`src/rtl/fetch_unit.sv`:
```
// fetch_unit: owns the PC, fetches from imem and holds one instruction for decode (valid/ready).
// Optional macro FETCH_MISALIGN_TRAP_EN adds instr_misaligned and traps unaligned redirect targets.
module fetch_unit #(
   parameter logic [31:0] RESET_PC   = 32'h0000_0000,
   parameter int unsigned IMEM_WORDS = 128,
   parameter logic [31:0] NOP_INSTR  = 32'h0000_0013
) (
   input  logic        clk,
   input  logic        reset_n,
   output logic [31:0] imem_addr,
   input  logic [31:0] imem_rd,
   output logic        instr_valid,
   input  logic        instr_ready,
   output logic [31:0] instr,
   output logic [31:0] instr_pc,
   output logic        instr_fault,
`ifdef FETCH_MISALIGN_TRAP_EN
   output logic        instr_misaligned,
`endif
   input  logic        redirect_valid,
   input  logic [31:0] redirect_pc
);

   localparam logic [31:0] IMEM_LIMIT = 32'(IMEM_WORDS * 4);

   typedef enum logic {
      S_FETCH = 1'b0,
      S_HOLD  = 1'b1
   } state_t;

   state_t      r_state, w_state_next;
   logic [31:0] r_pc, w_pc_next;
   logic [31:0] r_instr, w_instr_next;
   logic [31:0] r_instr_pc, w_instr_pc_next;
   logic        r_fault, w_fault_next;
   logic        w_oob;
   logic        w_capture;
`ifdef FETCH_MISALIGN_TRAP_EN
   logic        r_mis, w_mis_next;
   logic [31:0] r_mis_pc, w_mis_pc_next;
   logic        r_mis_out, w_mis_out_next;
`endif

   always_comb begin
      // NOTE: every next-state variable gets its hold value first so no path infers a latch.
      w_state_next    = r_state;
      w_pc_next       = r_pc;
      w_instr_next    = r_instr;
      w_instr_pc_next = r_instr_pc;
      w_fault_next    = r_fault;
`ifdef FETCH_MISALIGN_TRAP_EN
      w_mis_next      = r_mis;
      w_mis_pc_next   = r_mis_pc;
      w_mis_out_next  = r_mis_out;
`endif
      w_oob     = (r_pc >= IMEM_LIMIT);
      // A handshake in the redirect cycle still completes; only the refill is skipped.
      w_capture = !redirect_valid && ((r_state == S_FETCH) || instr_ready);

      if (redirect_valid) begin
         w_state_next = S_FETCH;
         w_pc_next    = redirect_pc & 32'hFFFF_FFFC;
`ifdef FETCH_MISALIGN_TRAP_EN
         w_mis_next    = (redirect_pc[1:0] != 2'b00);
         w_mis_pc_next = redirect_pc;
`endif
      end else if (w_capture) begin
         w_state_next    = S_HOLD;
         w_pc_next       = r_pc + 32'd4;
         w_instr_pc_next = r_pc;
         w_instr_next    = w_oob ? NOP_INSTR : imem_rd;
         w_fault_next    = w_oob;
`ifdef FETCH_MISALIGN_TRAP_EN
         w_mis_out_next  = r_mis;
         w_mis_next      = 1'b0;
         if (r_mis) begin
            w_instr_next    = NOP_INSTR;
            w_fault_next    = 1'b1;
            w_instr_pc_next = r_mis_pc;
         end
`endif
      end
   end

   // NOTE: sequential state uses non-blocking assignments so all registers update from pre-edge values.
   always_ff @(posedge clk) begin
      if (!reset_n) begin
         r_state    <= S_FETCH;
         r_pc       <= RESET_PC;
         r_instr    <= NOP_INSTR;
         r_instr_pc <= 32'h0000_0000;
         r_fault    <= 1'b0;
`ifdef FETCH_MISALIGN_TRAP_EN
         r_mis      <= 1'b0;
         r_mis_pc   <= 32'h0000_0000;
         r_mis_out  <= 1'b0;
`endif
      end else begin
         r_state    <= w_state_next;
         r_pc       <= w_pc_next;
         r_instr    <= w_instr_next;
         r_instr_pc <= w_instr_pc_next;
         r_fault    <= w_fault_next;
`ifdef FETCH_MISALIGN_TRAP_EN
         r_mis      <= w_mis_next;
         r_mis_pc   <= w_mis_pc_next;
         r_mis_out  <= w_mis_out_next;
`endif
      end
   end

   assign imem_addr   = r_pc;
   assign instr_valid = (r_state == S_HOLD);
   assign instr       = r_instr;
   assign instr_pc    = r_instr_pc;
   assign instr_fault = r_fault;
`ifdef FETCH_MISALIGN_TRAP_EN
   assign instr_misaligned = r_mis_out;
`endif

endmodule

```
`config.mk`:
```
export PLATFORM = ihp-sg13g2
export DESIGN_NAME = fetch_unit
export DESIGN_NICKNAME = d
export VERILOG_FILES = /design/src/rtl/fetch_unit.sv
export SDC_FILE = /design/constraint.sdc
export NUM_CORES = 1
export LEC_CHECK = 0
export ABC_AREA = 1
export BUFFER_PORTS_ARGS = -buffer_cell sg13g2_buf_2
export CORE_UTILIZATION = 52
export DETAILED_ROUTE_END_ITERATION = 7
export GPL_ROUTABILITY_DRIVEN = 0
export PLACE_DENSITY = 0.93
export SLEW_MARGIN = 30
export SYNTH_ARGS = -nofsm -noshare
export SYNTH_HDL_FRONTEND = slang
export SYNTH_SLANG_ARGS = --single-unit
```
`constraint.sdc`:
```
create_clock -name clk -period 6.4 [get_ports clk]
set_clock_uncertainty 0.2 [all_clocks]
set_input_delay 0.96 -clock clk [delete_from_list [all_inputs] [get_ports clk]]
set_output_delay 0.96 -clock clk [all_outputs]
set_load 0.005 [all_outputs]
```
Word-level counts from Yosys, hierarchy flattened
Index checks and enable logic that the tools add are counted.
- $add $sub $neg: 1
- mux-type cells: 3
- bitwise operators: 3
- $lt $le $gt $ge: 1
- shift-type cells: 0
- multiply operators: 0
- reductions and logical operators: 6
- equality and inequality tests: 0
- divide/modulo/power cells: 0
- operators by type and width (cell ; count):
    $mux W32 ; 3
    $add A32 B3 Y32 const B ; 1
    $ge A32 B10 Y1 const B ; 1
    $not A1 Y1 ; 3
    $reduce_and A2 Y1 ; 1
    $reduce_bool A2 Y1 ; 1
    $reduce_or A2 Y1 ; 1
    $logic_and A1 B1 Y1 ; 1
    $logic_not A1 Y1 ; 1
    $logic_or A1 B1 Y1 ; 1
- memories: 0
- latch bits: 0
- flip-flop bits (word level): 98
- word-level logic and storage cells: 20
- output and inout bits: 98
- memory bits (writable): 0
- ROM bits: 0

Logic depth before layout (Yosys ltp)
Gate-level depths: netlist (run 1).
- depth in word-level cells: 5
- depth in mapped cells: 14
- mapped depth without buffers: 14

Worst setup path after synthesis (run 1)
OpenSTA, ideal clock, no wires.
- path type: in2reg
- start: input instr_ready
- end: register r_instr[21], in the netlist instr[21]
- stages: 9
- arrival: 1.786 ns
- slack: 4.282 ns
- required time: 6.068 ns
- path buffers: 2
- setup time: 0.132 ns
- cell sequence: nor2b_1 > nor2_2 > inv_1 > nor2_1 > nor2_1 > inv_1 > buf_1 > buf_1 > nor3_1
- cells in the longest elaborated chain, start to end: 3
- RTL lines (item ; line ; RTL):
    from (decl) ; 13 ; input logic instr_ready,
    $logic_or A1 B1 Y1 ; 58 ; w_capture = !redirect_valid && ((r_state == S_FETCH) || instr_ready);
    $logic_and A1 B1 Y1 ; 58 ;
    $reduce_and A2 Y1 (no line) ; - ;
    to (signal assigned) ; 101 ; r_instr <= w_instr_next;
    to (decl) ; 33 ; logic [31:0] r_instr, w_instr_next;
Every way passes these cells.
A chain may end at the register's enable or synchronous reset.

Worst setup path after layout (run 1)
- start: register r_pc[2], in the netlist imem_addr[2]
- end: register r_pc[28], in the netlist imem_addr[28]
- cells in the longest elaborated chain, start to end: 3
- RTL lines (item ; line ; RTL):
    from (decl) ; 32 ; logic [31:0] r_pc, w_pc_next;
    from (signal assigned) ; 100 ; r_pc <= w_pc_next;
    $add A32 B3 Y32 ; 69 ; w_pc_next = r_pc + 32'd4;
    $mux W32 ; 67 ; end else if (w_capture) begin
    $mux W32 ; 60 ; if (redirect_valid) begin
Every way passes these cells. The select of a mux whose other input is x is not followed.

==> flow_summary.ini, run 1 <==
[grt]
grt_pass1_vias = 4484
grt_max_degree = 17
antenna_found_initial = 0
overflow = 0
track_usage_pct = 10.1
grt_first_pass_wirelength_um = 29900

[yosys]
avgSynthCellArea_um2 = 15.9
yosysTopAreaCellShare_pct = 56.7
ys_warn_count = 1
synth_seq_area_share_pct = 56.7
synthesis.area_mm2 = 0.00812
synthCells = 510
synth_top_cell_by_area = dfrbpq_1
ys_top_cells_by_area = dfrbpq_1, nor2_1, a21oi_1, nand2_1, a22oi_1
ys_seq_elements = 94
yosys.cell_types.count = 29

[floorplanning]
io_pins = 166
core_area_mm2 = 0.0150
tap_cells = 0
dieArea_mm2 = 0.0256
fp.dieH_um = 160
num_rows = 32
die_w_um = 160
initial_core_util_pct = 54.0

[critical_path]
crit_required_ns = 6.41
crit_family = simple AND/OR/NAND/NOR gates
regToRegEndpoint = imem_addr[28]
reg2reg_slack_ns = 3.75
arrival_ns = 2.66
cp-end-kind = register
critPathMaxStageDelay_ns = 0.28
r2r-start = imem_addr[2]
r2r_cells = 13
path_buf_inv = 0
start_kind = register
worst_path_most_repeated_cell = nor3_2
cp_max_fo = 5
critical_path_class = register to register
slowest_stage = nand4_1
path_cells = nand2_2 > nor3_2 > nand4_1 > nor3_2 > nand4_1 > nor3_2 > nand4_1 > nor3_2 > nand3_1 > nand2b_2 > nor2_2 > nor2b_1 > a21oi_2

[cells_and_area]
seq_area_mm2 = 0.00460
area_delta_synth_final_pct = 31.2
nNetsFinal = 858
diodes = 0
nFillCells = 741
drive_above_1_share_pct = 23.8
layout.cells.non_filler = 790
multi_input_area_mm2 = 0.00291

[routing]
ant_nets = 0
drtIter0Drc = 294
vias = 4302
drt_wl_total_um = 19000
via_per_inst = 5.45
route.detailed.drc = 0
wl_per_cell_um = 24.0
drt_pass1_iterations = 4

[sta]
finalCritPeriodShare_pct = 41.4
grt_setup_unrepaired = false
tns_ns = 0
timing.slew.headroom_pct = 89.3
maxSlewViolCount = 0
drv_fanout = 1
period_needed_ns = 2.65
hold_viol = 0
worstMarginPinSlew_ns = 0.268
fmax_mhz = 377
setup_violations = 0

[clock_network]
numCtsBuffers = 17
clock_sinks = 94
cts_setup_buffers = 0
cts.repair.resized = 0
tritoncts = built
clock_latency_ns = 0.33
path_clk_slew_ns = 0.03
h-tree-depth = 4
cts_hold_buffers = 0
clockRootBuffer = buf_4
cts_max_path_buffers = 2

[worst_hold_path]
hold_depth = 2
worstHoldStart = instr_pc[21]
worstHoldPathType = register to register
hold_path_end = instr_pc[21]

[status]
status = complete, but fails checks
violations = max-fanout violations

[pwr]
p_comb_share_pct = 8.9
intPower_mw = 1.07
p_sw_uw = 223
power_mw = 1.30
sw_frac_of_total_pct = 17.2
p_leak_nw = 330
seqPwrFrac_pct = 65.6
powerDensity_mw_per_mm2 = 122
ir_worst_vdd_mv = 4.76
p_clk_share_pct = 25.5

[placed_design]
port_buffers = 159
dp_hpwl_um = 15600
placed_cells = 771

[job]
drv_cap = 0
[power groups by stage]
stage               Clock (mW)  Sequential [mW]  Combinational [mW]
global placement             0            0.856               0.109
global route             0.361            0.852               0.129
finish                   0.330            0.850               0.115
detailed placement           0            0.858               0.113
CTS                      0.338            0.850               0.114
floorplan                    0            0.854              0.0576
[routing by layer]
layer,GRT usage [%],vias to the layer above,wire [µm]
Metal5,0,-,0
Metal4,0.284,0,555
Metal3,15.5,110,8430
Metal2,26.0,1934,9970
Metal1,-,2258,-
[metrics by stage]
stage	utilization, %	setup slack (ns)	hold WS [ns]	instance area (µm²)
6_report	70.8	3.75	0.0885	10600
5_1_grt	70.8	3.46	0.114	10600
4_1_cts	70.8	3.78	0.0937	10600
3_5_place_dp	68.1	3.62	0.0822	10200
3_3_place_gp	68.1	3.71	0.0766	10200
2_1_floorplan	-	4.28	0.0725	8810
[sequential cells by signal, indices dropped and copies added, names as in the netlist]
name / count
instr: 32
instr_valid: 1
instr_fault: 1
instr_pc: 30
imem_addr: 30
[final cells by class]
type | count | area share (%)
Inverter | 48 | 2.49
Clock buffer | 17 | 3.68
Timing Repair Buffer | 201 | 16.4
Multi-Input combinational cell | 330 | 27.4
Sequential cell | 94 | 43.3
Clock inverter | 2 | 0.102
Tie cell | 98 | 6.68
[cell usage after synthesis (all sizes together)]
cell	instances
nand4	6
nand2b	4
nor2b	5
buf	36
nor2	79
nand2	45
o21ai	29
tiehi	1
nand3	26
dfrbpq	94
tielo	1
inv	48
nor4	5
or4	1
a22oi	28
and2	1
a221oi	1
xnor2	1
nor3	37
a21oi	61
xor2	1
[worst min-delay path, delay by kind of cell (launching register included)]
family          cells  cell delay (ns)
compound gates      1             0.05
flops               1             0.18
buf+inv             1             0.03
[cells in the final DEF, fill, tap and decap left out, types with 2 or more instances in the layout]
master / n
nand3_1: 26
buf_1: 42
tiehi: 94
a21oi_1: 60
nor2_2: 2
inv_1: 48
nand4_1: 6
buf_8: 16
o21ai_1: 29
tielo: 4
nor4_1: 5
nor3_2: 4
nor3_1: 33
a22oi_1: 28
inv_2: 2
nand2b_1: 3
nor2_1: 77
dfrbpq_1: 94
nand2_1: 44
nor2b_1: 5
buf_2: 159
[worst max path at each step]
stage	start	endpoint	slack, ns	cells past startpoint
3_5_place_dp	instr_ready	instr[6]	3.62	11
4_1_cts	imem_addr[2]	imem_addr[28]	3.78	13
6_report	imem_addr[2]	imem_addr[28]	3.75	13
2_1_floorplan	instr_ready	instr[21]	4.28	9
3_3_place_gp	instr_ready	instr[6]	3.71	11
5_1_grt	imem_addr[3]	imem_addr[28]	3.46	13
[cell families after synthesis]
| family | count (synthesis) | synth area share, % |
|---|---|---|
| DFF | 94 | 56.7 |
| AOI/OAI and AO/OA | 119 | 14.1 |
| and+or+nand+nor | 209 | 21.5 |
| xor gates and xnor gates | 2 | 0.358 |
| buffers and inverters | 84 | 7.18 |
| other | 2 | 0.179 |
Note: power is estimated with default switching activity, not from simulation.
==> run 2: changes to the inputs <==
--- a/config.mk
+++ b/config.mk
@@ -7,10 +7,10 @@
 export LEC_CHECK = 0
 export ABC_AREA = 1
 export BUFFER_PORTS_ARGS = -buffer_cell sg13g2_buf_2
-export CORE_UTILIZATION = 52
+export CORE_UTILIZATION = 51
 export DETAILED_ROUTE_END_ITERATION = 7
 export GPL_ROUTABILITY_DRIVEN = 0
-export PLACE_DENSITY = 0.93
+export PLACE_DENSITY = 0.91
 export SLEW_MARGIN = 30
 export SYNTH_ARGS = -nofsm -noshare
 export SYNTH_HDL_FRONTEND = slang
==> constraint.sdc (replaced) <==
create_clock -name clk -period 2.8 [get_ports clk]
set_clock_uncertainty 0.2 [all_clocks]
set_input_delay 0.42 -clock clk [delete_from_list [all_inputs] [get_ports clk]]
set_output_delay 0.42 -clock clk [all_outputs]
set_load 0.005 [all_outputs]
==> run 2 against run 1 <==
Effect of this change:
- the flow still finishes with violations (max-fanout violations)
- routed wire length grew 3.0%
- utilization down 2.8 points
- setup slack got worse by 3.5 ns
- sequential power increased by 130%
- hold slack worse by 0.014 ns
- via count grew 1.1%
- combinational power up 130%
- critical path type unchanged
- largest power group unchanged
==> flow_summary.ini, run 2 (synthesized netlist as in run 1, its figures left out) <==
[clock_network]
numCtsBuffers = 17
clockRootBuffer = buf_4
clock_sinks = 94
cts.repair.resized = 0
h-tree-depth = 4
tritoncts = built
clock_latency_ns = 0.33
cts_max_path_buffers = 2
path_clk_slew_ns = 0.04

[critical_path]
start_kind = register
crit_required_ns = 2.81
cp-end-kind = register
path_cells = nand2_2 > nor3_2 > nand4_1 > nor3_2 > nand4_1 > buf_4 > nor3_2 > nand4_1 > nor3_2 > nand3_1 > nand2b_2 > nor2_2 > nor2b_1 > a21oi_2
slowest_stage = nand4_1
crit_cells = 14
critPathMaxStageDelay_ns = 0.26
regToRegEndpoint = imem_addr[28]
r2r_cells = 14
worst_path_most_repeated_cell = nor3_2
path_buf_inv = 1
reg2reg_slack_ns = 0.29
arrival_ns = 2.52
crit_path_end = imem_addr[28]
r2r-start = imem_addr[2]
cp_max_fo = 5
startpoint = imem_addr[2]
critical_path_class = register to register
crit_family = simple AND/OR/NAND/NOR gates

[routing]
drtIter0Drc = 263
wl_per_cell_um = 24.7
ant_nets = 0
via_per_inst = 5.50
drt_pass1_iterations = 4
vias = 4351
drt_wl_total_um = 19500
route.detailed.drc = 0

[cells_and_area]
diodes = 0
most-common-layout-cells = buf_2, dfrbpq_1, tiehi, nor2_1, a21oi_1
drive_above_1_share_pct = 23.9
nNetsFinal = 859
area_delta_synth_final_pct = 31.3
largest_reg_flops = 32
multi_input_area_mm2 = 0.00291
seq_area_mm2 = 0.00460
nFillCells = 777
layout.cells.non_filler = 791
layout_commonest_cell = buf_2
fin_area_mm2 = 0.0107

[pwr]
p_leak_nw = 374
powerDensity_mw_per_mm2 = 279
ir_worst_vdd_mv = 5.47

[sta]
maxSlewViolCount = 0
worstMarginPinSlew_ns = 0.269
whs_ns = 0.0749
drv_fanout = 1
period_needed_ns = 2.51
hold_viol = 0
fmax_mhz = 399
setup_violations = 0
timing.slew.headroom_pct = 89.3
finalCritPeriodShare_pct = 89.6

[grt]
overflow = 0
grt_first_pass_wirelength_um = 30000
grt_max_degree = 17
track_usage_pct = 10.1
antenna_found_initial = 0
grt_pass1_vias = 4448

[placed_design]
placed_cells = 771
dp_hpwl_um = 15900
port_buffers = 159
dpl-instance-area_mm2 = 0.0102

[worst_hold_path]
hold_depth = 3
worstHoldStart = imem_rd[29]
worstHoldPathType = primary input to register

[floorplanning]
dieArea_mm2 = 0.0260
tap_cells = 0
core_area_mm2 = 0.0157
num_rows = 33
fp.dieH_um = 161
initial_core_util_pct = 51.7
io_pins = 166
die_w_um = 161

[status]
violations = max-fanout violations
status = complete, but fails checks

[job]
drv_cap = 0
run 2: cell types whose count changed in the layout (fill, tap and decap cells not counted):
| cell | before | now |
|---|---|---|
| buf_4 | 1 | 2 |
run 2: layout make-up:
class | count | share of cell area [%]
Sequential cell | 94 | 43.2
Timing Repair Buffer | 202 | 16.5
Clock inverter | 2 | 0.102
Multi-Input combinational cell | 330 | 27.3
Clock buffer | 17 | 3.68
Inverter | 48 | 2.49
Tie cell | 98 | 6.67
run 2: worst min-delay path by stage:
stage                         endpoint  slack, ns
after floorplan           instr_pc[30]       0.07
after global placement    instr_pc[27]       0.07
after detailed placement  instr_pc[28]       0.08
after CTS                    instr[14]       0.07
after global routing         instr[26]       0.05
final                        instr[29]       0.07
run 2: repair_timing:
item / 4_1_cts / 5_1_grt
hold endpoints to repair: 0 / 0
setup endpoints to repair: 0 / 5
hold buffers: 0 / 0
setup buffers: 0 / 1
run 2: report_power, final:
group,switching [mW],internal [mW]
Sequential,0.0388,1.90
Combinational,0.152,0.113
Clock,0.328,0.433
Total,0.519,2.45
run 2: stage by stage:
step | power [mW] | util [%] | TNS [ns] | setup WS (ns)
floorplan | 2.08 | - | 0 | 0.717
global placement | 2.21 | 65.3 | 0 | 0.430
detailed placement | 2.22 | 65.3 | 0 | 0.303
CTS | 2.98 | 67.9 | 0 | 0.254
global route | 3.07 | 68.0 | -0.0336 | -0.0336
finish | 2.97 | 68.0 | 0 | 0.292
run 2: routing by layer:
metal / vias to the layer above / part of all wire (%) / wire length [µm] / global-route usage, %
Metal1: 2256 / - / - / -
Metal2: 1980 / 53 / 10400 / 26.3
Metal3: 113 / 43 / 8450 / 15.2
Metal4: 2 / 3.3 / 650 / 0.122
Metal5: - / 0 / 0 / 0
run 2: worst reg2reg max path: cells and delay by family, from the launching register on:
family	cells	stage delay, ns
and+or+nand+nor	12	1.77
DFF	1	0.25
buffers and inverters	1	0.12
AOI/OAI and AO/OA	1	0.06
==> run 3: changes to the inputs <==
--- a/config.mk
+++ b/config.mk
@@ -7,6 +7,7 @@
 export LEC_CHECK = 0
 export ABC_AREA = 1
 export BUFFER_PORTS_ARGS = -buffer_cell sg13g2_buf_2
+export CORE_MARGIN = 30
 export CORE_UTILIZATION = 51
 export DETAILED_ROUTE_END_ITERATION = 7
 export GPL_ROUTABILITY_DRIVEN = 0
==> run 3 against run 2 <==
Effect of this change:
- clock power shrank 0.5%
- via count shrank 0.69%
- sequential share of layout area shrank 0.095 points
- design area grew 0.22%
- total power is essentially flat
- hold slack lost 0.0097 ns
- setup slack gained 0.090 ns
- the run still ends with max-fanout violations unresolved
==> flow_summary.ini, run 3 (synthesized netlist as in run 1, its figures left out) <==
[status]
status = complete, but fails checks
violations = max-fanout violations

[sta]
tns_ns = 0
hold_viol = 0
drv_fanout = 1
setup_violations = 0
maxSlewViolCount = 0
timing.slew.headroom_pct = 90.2
finalCritPeriodShare_pct = 86.4
period_needed_ns = 2.42
fmax_mhz = 414
worstMarginPinSlew_ns = 0.247
grt_setup_unrepaired = false

[pwr]
ir_worst_vdd_mv = 4.91
p_leak_nw = 377
powerDensity_mw_per_mm2 = 278

[cells_and_area]
fin_area_mm2 = 0.0107
largest_reg_flops = 32
area_delta_synth_final_pct = 31.6
layout_commonest_cell = buf_2
nNetsFinal = 863
most-common-layout-cells = buf_2, dfrbpq_1, tiehi, nor2_1, a21oi_1
diodes = 0
nFillCells = 757
drive_above_1_share_pct = 23.8

[floorplanning]
initial_core_util_pct = 51.7
core_area_mm2 = 0.0157
num_rows = 33
fp.dieH_um = 186
tap_cells = 0
die_w_um = 186
dieArea_mm2 = 0.0347
io_pins = 166

[routing]
drt_pass1_iterations = 4
wl_metal4_um = 752
drt_wl_total_um = 21200
topRoutingLayerUsed = Metal4
route.detailed.drc = 0
ant_nets = 0
via_per_inst = 5.44
drtIter0Drc = 255
wirelength_metal2_um = 10700
wl_metal3_um = 9760
vias = 4321
wl_per_cell_um = 26.7

[grt]
grt_first_pass_wirelength_um = 31200
overflow = 0
grt_max_degree = 17
track_usage_pct = 8.13
antenna_found_initial = 0
grt_pass1_vias = 4386

[placed_design]
port_buffers = 159
dpl-instance-area_mm2 = 0.0103
dp_hpwl_um = 17800

[clock_network]
cts.repair.resized = 0
clockRootBuffer = buf_4
cts_hold_buffers = 0
clock_sinks = 94
cts_setup_buffers = 0
numCtsBuffers = 17
h-tree-depth = 4
cts_max_path_buffers = 2
clock_latency_ns = 0.33
path_clk_slew_ns = 0.04
tritoncts = built

[critical_path]
cp_max_fo = 5
critical_path_class = register to register
cp-end-kind = register
arrival_ns = 2.42
crit_required_ns = 2.81
start_kind = register

[worst_hold_path]
worstHoldPathType = primary input to register

[job]
drv_cap = 0
==> run 3: changes by cell type in the layout (fill, tap and decap cells not counted) <==
cell,previous run,this run
buf_1,42,46
buf_2,159,160
buf_4,2,1
==> run 3: critical path, cell delays in order, from the launching register on <==
cell and delay (ns):
dfrbpq_1 0.24, nand2_2 0.10, nor3_2 0.10, nand4_1 0.11, buf_2 0.11, nor3_2 0.09
nand4_1 0.21, nor3_2 0.16, nand4_1 0.26, nor3_2 0.17, nand3_1 0.20, nand2b_2 0.19
nor2_2 0.06, nor2b_1 0.04, a21oi_2 0.06
==> run 3: layout make-up <==
| type | count | area [µm²] | share of cell area [%] |
|---|---|---|---|
| Sequential cell | 94 | 4600 | 43.1 |
| Multi-Input combinational cell | 330 | 2910 | 27.3 |
| Timing Repair Buffer | 206 | 1790 | 16.7 |
| Tie cell | 98 | 711 | 6.66 |
| Clock buffer | 17 | 392 | 3.67 |
| Inverter | 48 | 265 | 2.48 |
| Clock inverter | 2 | 10.9 | 0.102 |
==> run 3: per-layer routing <==
layer   GRT usage [%]  vias to the layer above
Metal5              0                        -
Metal4          0.142                        0
Metal3           13.0                      133
Metal2           20.1                     1925
Metal1              -                     2263
==> run 3: where the power goes <==
| group | switching [mW] | internal (mW) | total (mW) |
|---|---|---|---|
| Clock | 0.325 | 0.433 | 0.758 |
| Combinational | 0.155 | 0.114 | 0.269 |
| Sequential | 0.0380 | 1.90 | 1.94 |
==> run 3: final timing paths <==
kind	from	endpoint	cells after the start	slack [ns]
setup reg to reg	imem_addr[3]	imem_addr[28]	14	0.38
hold reg to reg	instr_pc[30]	instr_pc[30]	2	0.09
setup / recovery	imem_addr[3]	imem_addr[28]	14	0.38
hold / removal	reset_n	instr_pc[31]	3	0.07
==> run 3: through the flow <==
step	cells	setup slack, ns	total power, mW	util, %	hold WS, ns
final	795	0.382	2.97	68.1	0.0652
after floorplan	606	0.717	2.08	-	0.0725
after global placement	773	0.421	2.21	65.4	0.0752
after detailed placement	773	0.270	2.23	65.4	0.0778
after CTS	792	0.244	2.98	68.0	0.0546
after global routing	795	0.141	3.06	68.1	0.0477
